--- config.mk ---
export PLATFORM = asap7
export DESIGN_NAME = multicycle_control_unit
export DESIGN_NICKNAME = d
export VERILOG_FILES = /design/src/rtl/multicycle_control_unit.sv
export SDC_FILE = /design/constraint.sdc
export NUM_CORES = 1
export LEC_CHECK = 0
export BUFFER_PORTS_ARGS = -buffer_cell BUFx2_ASAP7_75t_R
export CAP_MARGIN = 20
export CORE_MARGIN = 1.5
export CORE_UTILIZATION = 50
export CORNER = TC
export DETAILED_ROUTE_END_ITERATION = 7
export GPL_ROUTABILITY_DRIVEN = 0
export GPL_TIMING_DRIVEN = 0
export MAX_ROUTING_LAYER = M5
export PLACE_DENSITY_LB_ADDON = 0.2
export RECOVER_POWER = 100
export SLEW_MARGIN = 15
export SYNTH_ARGS = -nofsm -noshare
export SYNTH_HDL_FRONTEND = slang
export SYNTH_SLANG_ARGS = --single-unit
--- constraint.sdc ---
# times in ps, capacitances in fF
create_clock -name clk -period 340 [get_ports clk]
set_input_delay 17 -clock clk [delete_from_list [all_inputs] [get_ports clk]]
set_output_delay 17 -clock clk [all_outputs]
set_load 2 [all_outputs]
--- src/rtl/multicycle_control_unit.sv ---
// Multi-cycle fetch/decode/execute/memory sequencer for the small CPU.
// Owns the instruction and immediate registers and the retired-instruction counter.
module multicycle_control_unit #(
    parameter int DATA_W     = 8,
    parameter int REG_ADDR_W = 2,
    parameter int ALU_OP_W   = 4,
    parameter bit EXT_ALU    = 1'b0,
    parameter int COUNT_W    = 16
) (
    input  logic                  clk,
    input  logic                  reset,
    input  logic [DATA_W-1:0]     mem_rdata,
    input  logic                  mem_ready,
    output logic                  instr_fetch,
    output logic                  pc_inc,
    output logic                  mem_read,
    output logic                  mem_write,
    output logic [DATA_W-1:0]     imm,
    output logic [REG_ADDR_W-1:0] reg_dst,
    output logic [REG_ADDR_W-1:0] reg_src,
    output logic [ALU_OP_W-1:0]   alu_op,
    output logic                  reg_write,
    output logic                  wb_sel,
    output logic                  illegal,
    output logic                  halted,
    output logic [COUNT_W-1:0]    retired
);

    typedef enum logic [2:0] {
        S_IDLE,
        S_FETCH,
        S_DECODE,
        S_FETCH_IMM,
        S_EXEC,
        S_MEM,
        S_HALT
    } state_t;

    localparam logic [3:0] OP_NOP   = 4'b0000;
    localparam logic [3:0] OP_ADD   = 4'b0001;
    localparam logic [3:0] OP_SUB   = 4'b0010;
    localparam logic [3:0] OP_AND   = 4'b0011;
    localparam logic [3:0] OP_OR    = 4'b0100;
    localparam logic [3:0] OP_XOR   = 4'b0101;
    localparam logic [3:0] OP_LOAD  = 4'b1001;
    localparam logic [3:0] OP_STORE = 4'b1101;
    localparam logic [3:0] OP_HLT   = 4'b1111;

    state_t              state_q, state_d;
    logic [DATA_W-1:0]   ir_q;
    logic [DATA_W-1:0]   imm_q;
    logic [COUNT_W-1:0]  retired_q;

    logic [3:0]            opcode;
    logic [REG_ADDR_W-1:0] field_a;
    logic [REG_ADDR_W-1:0] field_b;
    logic                  alu_legal;
    logic [ALU_OP_W-1:0]   alu_code;
    logic                  retire_en;

    assign opcode  = ir_q[DATA_W-1 -: 4];
    assign field_a = ir_q[2*REG_ADDR_W-1 : REG_ADDR_W];
    assign field_b = ir_q[REG_ADDR_W-1 : 0];

    // Base ALU ops are always legal; the logic ops only when the extended ALU is built in.
    always_comb begin
        alu_legal = 1'b0;
        alu_code  = '0;
        unique case (opcode)
            OP_ADD: begin alu_legal = 1'b1;    alu_code = ALU_OP_W'(0); end
            OP_SUB: begin alu_legal = 1'b1;    alu_code = ALU_OP_W'(1); end
            OP_AND: begin alu_legal = EXT_ALU; alu_code = ALU_OP_W'(2); end
            OP_OR:  begin alu_legal = EXT_ALU; alu_code = ALU_OP_W'(3); end
            OP_XOR: begin alu_legal = EXT_ALU; alu_code = ALU_OP_W'(4); end
            default: ;
        endcase
    end

    // State register plus the datapath registers it owns.
    // NOTE: sequential state uses non-blocking assignments so every register samples pre-edge values.
    always_ff @(posedge clk or posedge reset) begin
        if (reset) begin
            state_q   <= S_IDLE;
            ir_q      <= '0;
            imm_q     <= '0;
            retired_q <= '0;
        end else begin
            state_q <= state_d;
            if (state_q == S_FETCH && mem_ready)
                ir_q <= mem_rdata;
            if (state_q == S_FETCH_IMM && mem_ready)
                imm_q <= mem_rdata;
            if (retire_en && retired_q != '1)
                retired_q <= retired_q + COUNT_W'(1);
        end
    end

    // Next-state logic.
    // NOTE: every combinational output gets a default first, so no path can infer a latch.
    always_comb begin
        state_d = state_q;
        unique case (state_q)
            S_IDLE:      state_d = S_FETCH;
            S_FETCH:     if (mem_ready) state_d = S_DECODE;
            S_DECODE: begin
                if (opcode == OP_NOP)                            state_d = S_FETCH;
                else if (opcode == OP_HLT)                       state_d = S_HALT;
                else if (opcode == OP_LOAD || opcode == OP_STORE) state_d = S_FETCH_IMM;
                else if (alu_legal)                              state_d = S_EXEC;
                else                                             state_d = S_FETCH;
            end
            S_FETCH_IMM: if (mem_ready) state_d = S_MEM;
            S_EXEC:      state_d = S_FETCH;
            S_MEM:       if (mem_ready) state_d = S_FETCH;
            S_HALT:      state_d = S_HALT;
            default:     state_d = S_IDLE;
        endcase
    end

    // Output decode from registered state and IR; mem_ready only qualifies completion strobes.
    always_comb begin
        instr_fetch = 1'b0;
        pc_inc      = 1'b0;
        mem_read    = 1'b0;
        mem_write   = 1'b0;
        reg_dst     = field_a;
        reg_src     = field_b;
        alu_op      = '0;
        reg_write   = 1'b0;
        wb_sel      = 1'b0;
        illegal     = 1'b0;
        halted      = 1'b0;
        retire_en   = 1'b0;
        unique case (state_q)
            S_FETCH, S_FETCH_IMM: begin
                instr_fetch = 1'b1;
                pc_inc      = mem_ready;
            end
            S_DECODE: begin
                if (opcode == OP_NOP || opcode == OP_HLT)
                    retire_en = 1'b1;
                else if (opcode != OP_LOAD && opcode != OP_STORE && !alu_legal)
                    illegal = 1'b1;
            end
            S_EXEC: begin
                reg_write = 1'b1;
                alu_op    = alu_code;
                retire_en = 1'b1;
            end
            S_MEM: begin
                retire_en = mem_ready;
                if (opcode == OP_STORE) begin
                    mem_write = 1'b1;
                    reg_src   = field_a;
                end else begin
                    mem_read  = 1'b1;
                    reg_write = mem_ready;
                    wb_sel    = mem_ready;
                end
            end
            S_HALT:  halted = 1'b1;
            default: ;
        endcase
    end

    assign imm     = imm_q;
    assign retired = retired_q;

endmodule

==> metrics.yaml, run 1 <==
outcome: "completed"
hp-class: "in2reg"
cts_buffer_depth: 2
clk_latency_ps: 51
required_ps: 323
max_freq_ghz: 3.08
rsz0062_at_grt: "false"
cts_buffers: 5
ys_types: 27
hold_viol: 0
synth_seq_cells: 35
grt-ovfl-total: 0
synthToLayoutAreaGrowth_pct: 30.5
num_antenna_cells: 0
drive_gt1_share_pct: 41.3
synth_seq_area_share_pct: 46.4
layout_setup_ws_ps: 14.8
place_inst: 342
drtIter0Drc: 50
path_clk_slew_ps: 31
syn_area_um2: 28.6
path_class: "reg2out"
grt_max_degree: 36
post_drt_wl_per_cell_um: 1.56
final_area_um2: 37.4
die_height_um: 10.6
power_mw: 0.580
tritoncts: "done"
fp-row-count: 27
drv_slew: 0
timing.max_cap.violations: 0
slew_headroom_pct: 8.32
fin_crit_sh_pct: 95.6
detailedPlacementHpwl_um: 430
drt_wl_total_um: 577
grt_pass1_wl_um: 922
setup_tns_ps: 0
final_common_cell: "BUFx2"
layout.cells.non_filler: 369
ir_worst_vdd_v: 0.00322
portBuffers: 49
track_usage_pct: 8.29
worst_setup_path_end_kind: "output port"
grt_pass1_vias: 1984
yosysWarnings: 1
netlist_instances: 205
syn_avg_cell_area_um2: 0.140
crit_arrival_ps: 308
vias: 2224
route.detailed.drc: 0
nNetsFinal: 325
power_density_nw_per_um2: 15500
placed_area_um2: 35.3
holdWs_ps: 12.5
min_period_ps: 325
crit_fanout: 10
worstMarginPinSlew_ps: 293
vias_per_cell: 6.03
mostFrequentLayoutCells: "BUFx2 (83), INVx1 (36), DFFASRHQNx1 (35), TIEHIx1 (35), OA21x2 (26)"
core_um2: 54.7
io_pins: 51
p_leak_nw: 27.5
cts_max_level: 2
initial_core_util_pct: 52.3
skew_ps: 4.35
cts_sinks: 35
dr.pass1.iters: 3
setup_viol: 0
cts_root_buf: "BUFx2"
die-area_um2: 112
place_ws_ps: 32.3
ant_nets: 0
final_util_pct: 68.3
die_w_um: 10.6
cp-start-kind: "register"
## power by group
part | internal (mW) | total, mW | switching [mW]
sequential | 0.169 | 0.198 | 0.0290
clock | 0.0374 | 0.0756 | 0.0382
combinational | 0.150 | 0.306 | 0.156
total | 0.356 | 0.580 | 0.224
## layer usage
layer	share of wire (%)	global-route usage, %	wire (um)
M6	0	-	0
M2	38	14.2	221
M5	5.7	2.70	33
M7	0	-	0
M4	8.5	2.54	49
M3	47	11.9	272
## what timing repair did
item / 4_1_cts / 5_1_grt
hold buffers: 11 / 7
setup buffers: 0 / 1
resized for setup: 0 / 0
endpoints found under the setup margin: 0 / 2
hold endpoints to repair: 43 / 13
## synthesized netlist by cell type
cell / number / area [um2]
DFFASRHQNx1: 35 / 13.3
AO22x1: 1 / 0.131
AO32x1: 1 / 0.117
AO21x1: 14 / 1.22
OAI21x1: 5 / 0.583
OA211x2: 3 / 0.350
AND4x1: 2 / 0.204
OR4x2: 4 / 0.467
XNOR2x1: 11 / 1.92
NOR2x1: 3 / 0.262
TIELOx1: 1 / 0.0437
BUFx2: 8 / 0.583
OR3x1: 13 / 1.14
AND2x2: 6 / 0.525
TIEHIx1: 1 / 0.0437
INVx1: 36 / 1.57
OA21x2: 26 / 2.65
NOR2x2: 1 / 0.146
OR4x1: 5 / 0.510
OR2x2: 1 / 0.0875
NAND2x1: 13 / 1.14
OR5x2: 2 / 0.262
OR5x1: 3 / 0.350
AOI21x1: 3 / 0.350
XNOR2x2: 1 / 0.160
AND3x1: 3 / 0.262
BUFx3: 3 / 0.262
## cell families (layout without fill, tap and decap cells)
kind of cell	Yosys count	in the layout	share of synthesized area, %
and+or+nand+nor	56	56	18.7
AOI/OAI and AO/OA	53	53	18.9
buffers and inverters	47	123	8.46
DFF	35	35	46.4
xor gates and xnor gates	12	12	7.28
other	2	36	0.306
## state kept, by name, indices dropped and copies added (netlist names)
name     flops
imm          8
retired     16
state_q      3
ir_q         8
## critical path, stage by stage, from the launching register on
cell,delay (ps)
DFFASRHQNx1,81
INVx1,36
OR3x1,40
INVx1,28
BUFx2,42
BUFx2,29
## path summary, 6_finish.rpt
path                              from     endpoint  slack, ps  depth (start not counted)
max reg2reg                 retired[0]  retired[14]         16                          5
max                         state_q[2]       pc_inc         15                          5
min reg2reg                retired[15]  retired[15]         63                          1
max in group asynchronous        reset       imm[4]        237                          3
min                          mem_ready   state_q[2]         13                          4
min in group asynchronous        reset   retired[8]         54                          3
## final cells by class
class                           instances  area (um2)
Timing Repair Buffer                   68        4.97
Sequential cell                        35        13.3
Fill cell                             307        17.4
Multi-Input combinational cell        121        12.8
Buffer                                 11       0.816
Tap cell                               54        1.57
Tie cell                               36        1.57
Clock buffer                            8       0.787
Inverter                               36        1.57
(Power assumes the default switching activity.)
==> run 2, diff against run 1 <==
Settings changed: ABC_AREA set to 1.
==> run 2 against run 1 <==
Synthesized area is 24% higher. Non-clock buffer count down 8. Cell area rose by 17%. Routed wire length increased by 19%. Global-route usage hardly changed.
==> metrics.yaml, run 2 <==
outcome: "completed"
grt_max_degree: 36  # unchanged
core_um2: 67.8  # +24%
rr_startpoint: "retired[1]"
drive_gt1_share_pct: 28.1  # -13 points
crit_path_cell_trace: "INVx1 > AND3x1 > NAND2x1 > NOR2x1 > AO21x1 > BUFx2"
crit_family: "simple AND/OR/NAND/NOR gates"
initial_core_util_pct: 52.5  # +0.17 points
final_common_cell: "BUFx2"
path_class: "reg2out"
grtUsagem2_pct: 12.8  # -1.3 points
cp-start-kind: "register"
p_comb_share_pct: 55.5  # +2.7 points
netlist_instances: 278  # +36%
slew_headroom_pct: 6.20  # -2.1 points
yosysWarnings: 1  # unchanged
portBuffers: 49  # unchanged
synthArstFlopShare_pct: 100  # unchanged
track_usage_pct: 8.32  # +0.039 points
critical_path_buf_inv_count: 2  # -2
setup_tns_ps: 0  # unchanged
busiest_layer: "M3"
worst_setup_path_end_kind: "output port"
fp-row-count: 30  # +11%
seq_area_um2: 13.3  # unchanged
vias_per_cell: 5.89  # -2.2%
setup_viol: 0  # unchanged
synth_common_cells: "INVx1 (45), NAND2x1 (37), DFFASRHQNx1 (35), NOR2x1 (26)"
ir_worst_vdd_v: 0.00311  # -3.5%
syn_area_um2: 35.6  # +24%
crit_fanout: 7  # -3
grt-ovfl-total: 0  # unchanged
whs_endpoint: "imm[1]"
internal-power_mw: 0.303  # -15%
synth_seq_area_share_pct: 37.3  # -9.1 points
cts_sinks: 35  # unchanged
power_density_nw_per_um2: 12700  # -18%
grt_pass1_wl_mm: 1.12  # +21%
min-delay-start: "mem_rdata[1]"
synth_top_cells_by_area: "DFFASRHQNx1 (37%), NAND2x1 (9.1%), OAI21x1 (7.9%), NOR2x1 (6.4%), XOR2x2 (6.3%)"
switching_power_mw: 0.256  # +14%
multi_input_area_um2: 19.2  # +50%
final_area_um2: 43.8  # +17%
die_w_um: 11.4  # +8.2%
drtIter0Drc: 29  # -42%
reg2reg_to: "retired[7]"
vias: 2599  # +17%
hold_viol: 0  # unchanged
p_seq_share_pct: 33.0  # -1.1 points
reg2reg_slack_ps: 18  # about the same
io_pins: 51  # unchanged
p_leak_nw: 31.6  # +15%
path_clk_slew_ps: 37  # +6 ps
grtUsagem4_pct: 2.33  # -0.21 points
ys_types: 24  # -11%
drt_wl_total_um: 688  # +19%
cts_buffer_depth: 2  # unchanged
yosysMostFrequentCell: "INVx1"
crit_arrival_ps: 306  # -2 ps
critPathMaxStageDelay_ps: 83  # +2 ps
power_mw: 0.559  # -3.6%
layout.cells.non_filler: 441  # +20%
nNetsFinal: 391  # +20%
dr.pass1.iters: 3  # unchanged
switching_share_pct: 45.8  # +7.2 points
ant_nets: 0  # unchanged
die-area_um2: 131  # +17%
min_period_ps: 323  # -1.91 ps
hp-class: "in2reg"
synth_flop_cell: "DFFASRHQNx1"
drv_slew: 0  # unchanged
n_fill_cell: 385  # +25%
synth_top_area_share_pct: 37.3  # -9.1 points
place_inst: 421  # +23%
num_antenna_cells: 0  # unchanged
worstRegToRegCells: 7  # +2
m3_usage_pct: 13.7  # +1.8 points
mostFrequentLayoutCells: "BUFx2 (73), INVx1 (46), NAND2x1 (37), DFFASRHQNx1 (35), TIEHIx1 (35)"
crit_path_top_delay_cell: "DFFASRHQNx1"
rsz0062_at_grt: "false"
max_freq_ghz: 3.09  # +0.59%
netlist.top_cell.by_area: "DFFASRHQNx1"
largest_register_ffs: 16  # unchanged
route.detailed.drc: 0  # unchanged
timing.max_cap.violations: 0  # unchanged
fin_crit_sh_pct: 95.1  # -0.56 points
synth_seq_cells: 35  # unchanged
clk_latency_ps: 54  # +3 ps
cts_max_level: 2  # unchanged
grt_pass1_vias: 2505  # +26%
worstMarginPinSlew_ps: 300  # +6.79 ps
holdPathStages: 4  # unchanged
pwr-share-clk_pct: 11.5  # -1.6 points
post_cts_resize_count: 0  # unchanged
cts_root_buf: "BUFx2"
required_ps: 323  # about the same
detailedPlacementHpwl_um: 543  # +26%
placed_area_um2: 42.4  # +20%
post_drt_wl_per_cell_um: 1.56  # -0.23%
cts_buffers: 5  # unchanged
synthToLayoutAreaGrowth_pct: 23.2
tritoncts: "done"
skew_ps: 4.94  # +0.591 ps
syn_avg_cell_area_um2: 0.128  # -8.3%
die_height_um: 11.4  # +8.2%
## run 2: changes by cell type after synthesis, moves of 6 or more
cell	previous run	this run
OA21x2	26	0
NAND2x1	13	37
NOR2x1	3	26
AND3x1	3	23
OAI21x1	5	24
XOR2x2	0	14
OR3x1	13	1
XNOR2x1	11	0
AO21x1	14	24
INVx1	36	45
NAND3x1	0	6
## run 2: timing repair
item,CTS,global route
endpoints found under the setup margin,0,4
hold buffers,10,0
hold endpoints to repair,52,0
setup buffers,0,2
## run 2: per-layer routing
layer  share of wire [%]  wire (um)
M2                    36        248
M3                    52        360
M4                   7.6         52
M5                   3.8         26
M6                     0          0
M7                     0          0
## run 2: worst max path at each step
| stage | from | to | slack, ps | cells after the start |
|---|---|---|---|---|
| 2_1_floorplan | retired[0] | retired[15] | 41 | 7 |
| 3_3_place_gp | retired[0] | retired[7] | 17 | 7 |
| 3_5_place_dp | retired[0] | retired[8] | 12 | 7 |
| 4_1_cts | retired[0] | retired[7] | 10 | 7 |
| 5_1_grt | state_q[2] | reg_src[0] | 4 | 6 |
| 6_report | state_q[2] | reg_src[0] | 17 | 6 |
## run 2: cells by family after synthesis
family / Yosys count / synth area share, %
other: 2 / 0.246
buffers and inverters: 57 / 8.52
AO/OA/AOI/OAI: 56 / 16.6
AND/OR/NAND/NOR: 114 / 31.1
flip-flops: 35 / 37.3
XOR/XNOR: 14 / 6.31
## run 2: final cells by class
class,count,share of cell area [%]
buffer,10,2.10
clock buffer,5,0.831
clock inverter,3,0.532
inverter,47,4.72
multi-input combinational,184,43.8
sequential,35,30.3
tap,60,3.99
tie,36,3.59
timing repair buffer,61,10.2
## run 2: power groups by stage
stage / sequential (mW) / combinational (mW) / clock, mW
after floorplan: 0.186 / 0.242 / 0
after CTS: 0.187 / 0.305 / 0.0654
after global placement: 0.190 / 0.300 / 0
final: 0.185 / 0.310 / 0.0642
after detailed placement: 0.190 / 0.302 / 0
after global routing: 0.187 / 0.325 / 0.0690
## run 2: stage by stage
stage / setup WS, ps / hold slack, ps / utilization [%]
after CTS: 10.1 / 5.49 / 64.5
after global routing: 4.48 / 3.69 / 64.7
after floorplan: 40.9 / 33.4 / -
after detailed placement: 11.5 / 55.7 / 62.5
final: 16.7 / 7.82 / 64.7
after global placement: 16.5 / 54.9 / 62.5
## run 2: worst reg2reg max path, delay by kind of cell (launching register included)
kind	cells	stage delay (ps)
AND/OR/NAND/NOR	4	115
flip-flops	1	87
AO/OA/AOI/OAI	2	66
buffers and inverters	1	38
==> run 3, diff against run 2 <==
--- a/config.mk
+++ b/config.mk
@@ -10,3 +10,2 @@
 export CAP_MARGIN = 20
-export CORE_MARGIN = 1.5
 export CORE_UTILIZATION = 50
@@ -18,3 +17,3 @@
 export PLACE_DENSITY_LB_ADDON = 0.2
-export RECOVER_POWER = 100
+export RECOVER_POWER = 50
 export SLEW_MARGIN = 15
--- a/constraint.sdc
+++ b/constraint.sdc
@@ -4,2 +4,2 @@
 set_output_delay 17 -clock clk [all_outputs]
-set_load 2 [all_outputs]
+set_load 0.5 [all_outputs]
==> run 3 against run 2 <==
Final cell count is 0.23% lower. Non-clock buffer count shrank 1. Count of clock-buffer cells in the layout up 3. First-iteration DRC count increased by 28%. Clock skew increased by 0.16 ps. Cell area up 0.30%. Register-to-register slack about the same. Critical path depth grew 1. Global-route usage increased by 1.8 points. Combinational power down 7.4%. Largest cell class unchanged.
==> metrics.yaml, run 3 (synthesis gave the netlist of run 2 again) <==
io_pins: 51  # unchanged
min_period_ps: 323  # -0.221 ps
mostFrequentLayoutCells: "BUFx2 (73), INVx1 (45), NAND2x1 (37), DFFASRHQNx1 (35), TIEHIx1 (35)"
cts_max_level: 2  # unchanged
worstMarginPinSlew_ps: 298  # -2.10 ps
rsz0062_at_grt: "false"
track_usage_pct: 10.1  # +1.8 points
max_freq_ghz: 3.10  # about the same
power_density_nw_per_um2: 12500  # -2.1%
grtUsagem4_pct: 2.44  # +0.11 points
grt-ovfl-total: 0  # unchanged
worst_setup_path_end_kind: "register"
vias_per_cell: 5.90  # +0.11%
cts_sinks: 35  # unchanged
skew_ps: 5.10  # +0.163 ps
cts_buffer_depth: 2  # unchanged
path_class: "reg2reg"
outcome: "completed"
portBuffers: 49  # unchanged
dr.pass1.iters: 3  # unchanged
core_um2: 67.8  # unchanged
fin_crit_sh_pct: 95.0  # about the same
initial_core_util_pct: 52.5  # unchanged
cts_buffers: 5  # unchanged
drv_slew: 0  # unchanged
dr_wl_m3_um: 348  # -3.3%
p_leak_nw: 31.9  # +0.90%
tritoncts: "done"
vias: 2596  # -0.12%
path_clk_slew_ps: 34  # -3 ps
grtUsagem2_pct: 15.6  # +2.8 points
die_height_um: 10.4  # -8.7%
setup_viol: 0  # unchanged
largest_register_ffs: 16  # unchanged
drtIter0Drc: 37  # +28%
grt_pass1_wl_mm: 1.11  # -1.1%
nNetsFinal: 390  # -0.26%
slew_headroom_pct: 6.85  # +0.66 points
grt_max_degree: 36  # unchanged
die_w_um: 10.4  # -8.7%
cts_root_buf: "BUFx2"
crit_arrival_ps: 357  # +50 ps
num_antenna_cells: 0  # unchanged
die-area_um2: 109  # -17%
fp-row-count: 30  # unchanged
crit_fanout: 10  # +3
route.detailed.drc: 0  # unchanged
power_mw: 0.549  # -1.8%
busiest_layer: "M3"
detailedPlacementHpwl_um: 515  # -5.2%
ant_nets: 0  # unchanged
m3_usage_pct: 17.4  # +3.7 points
setup_tns_ps: 0  # unchanged
ir_worst_vdd_v: 0.00392  # +26%
post_drt_wl_per_cell_um: 1.49  # -4.6%
timing.max_cap.violations: 0  # unchanged
hp-class: "in2reg"
grt_pass1_vias: 2565  # +2.4%
drive_gt1_share_pct: 28.2  # +0.074 points
drt_wl_total_um: 655  # -4.8%
final_common_cell: "BUFx2"
wl_m4_um: 47  # -9.6%
cp-start-kind: "register"
hold_viol: 0  # unchanged
clk_latency_ps: 52  # about the same
post_cts_resize_count: 0  # unchanged
wirelength_m2_um: 238  # -4.0%
required_ps: 374  # +51 ps
synthToLayoutAreaGrowth_pct: 23.6
n_fill_cell: 416  # +8.1%
-- run 3: changes by cell type in the layout (fill, tap and decap cells not counted), sizes merged --
cell	delta
BUF	+2
INV	-3
-- run 3: per-layer routing --
layer  vias to the layer above  part of all wire (%)
M7                           -                     0
M6                           0                     0
M5                           0                   3.1
M4                          29                   7.2
M3                         129                    53
M2                        1400                    36
M1                        1038                     -
-- run 3: worst paths after layout --
kind / from / to / slack, ps / cells past startpoint
max in group asynchronous: reset / ir_q[1] / 239 / 3
min reg2reg: retired[15] / retired[15] / 60 / 1
min in group asynchronous: reset / imm[1] / 55 / 3
max reg2reg: retired[1] / retired[11] / 17 / 7
min: mem_rdata[3] / imm[3] / 9 / 4
max: retired[1] / retired[11] / 17 / 7
-- run 3: layout make-up --
type	count	area (um2)	area share, %
buffer	10	0.933	2.12
inverter	47	2.08	4.74
sequential	35	13.3	30.2
tap	60	1.75	3.98
tie	36	1.57	3.58
clock buffer	8	0.787	1.79
timing repair buffer	60	4.39	9.98
multi-input combinational	184	19.2	43.6
-- run 3: critical path: stages (launching register included) --
cell and delay [ps]:
DFFASRHQNx1 85, NOR2x2 27, NAND2x2 31, NOR2x2 22, NAND2x2 33, OAI21x1 49, BUFx12f 36, OAI21x1 15
-- run 3: power breakdown --
part	total, mW	internal (mW)	switching, mW
registers	0.183	0.152	0.0312
logic	0.287	0.129	0.158
clock network	0.0779	0.0374	0.0405
-- run 3: per-stage QoR --
| stage | worst slack [ps] | std cells | util, % | hold WS, ps | cell area (um2) |
|---|---|---|---|---|---|
| final | 16.9 | 440 | 64.9 | 9.23 | 44.0 |
| after floorplan | 40.9 | 312 | - | 33.4 | 37.1 |
| after detailed placement | 13.5 | 421 | 62.5 | 55.3 | 42.4 |
| after CTS | 11.9 | 439 | 64.8 | 8.13 | 43.9 |
| after global placement | 16.4 | 421 | 62.5 | 55.1 | 42.4 |
| after global routing | 3.11 | 440 | 64.9 | 6.86 | 44.0 |
-- run 3: timing repair --
action,in CTS,in global routing
setup buffers,0,1
endpoints found under the setup margin,0,7
hold buffers,10,0
hold endpoints to repair,46,0
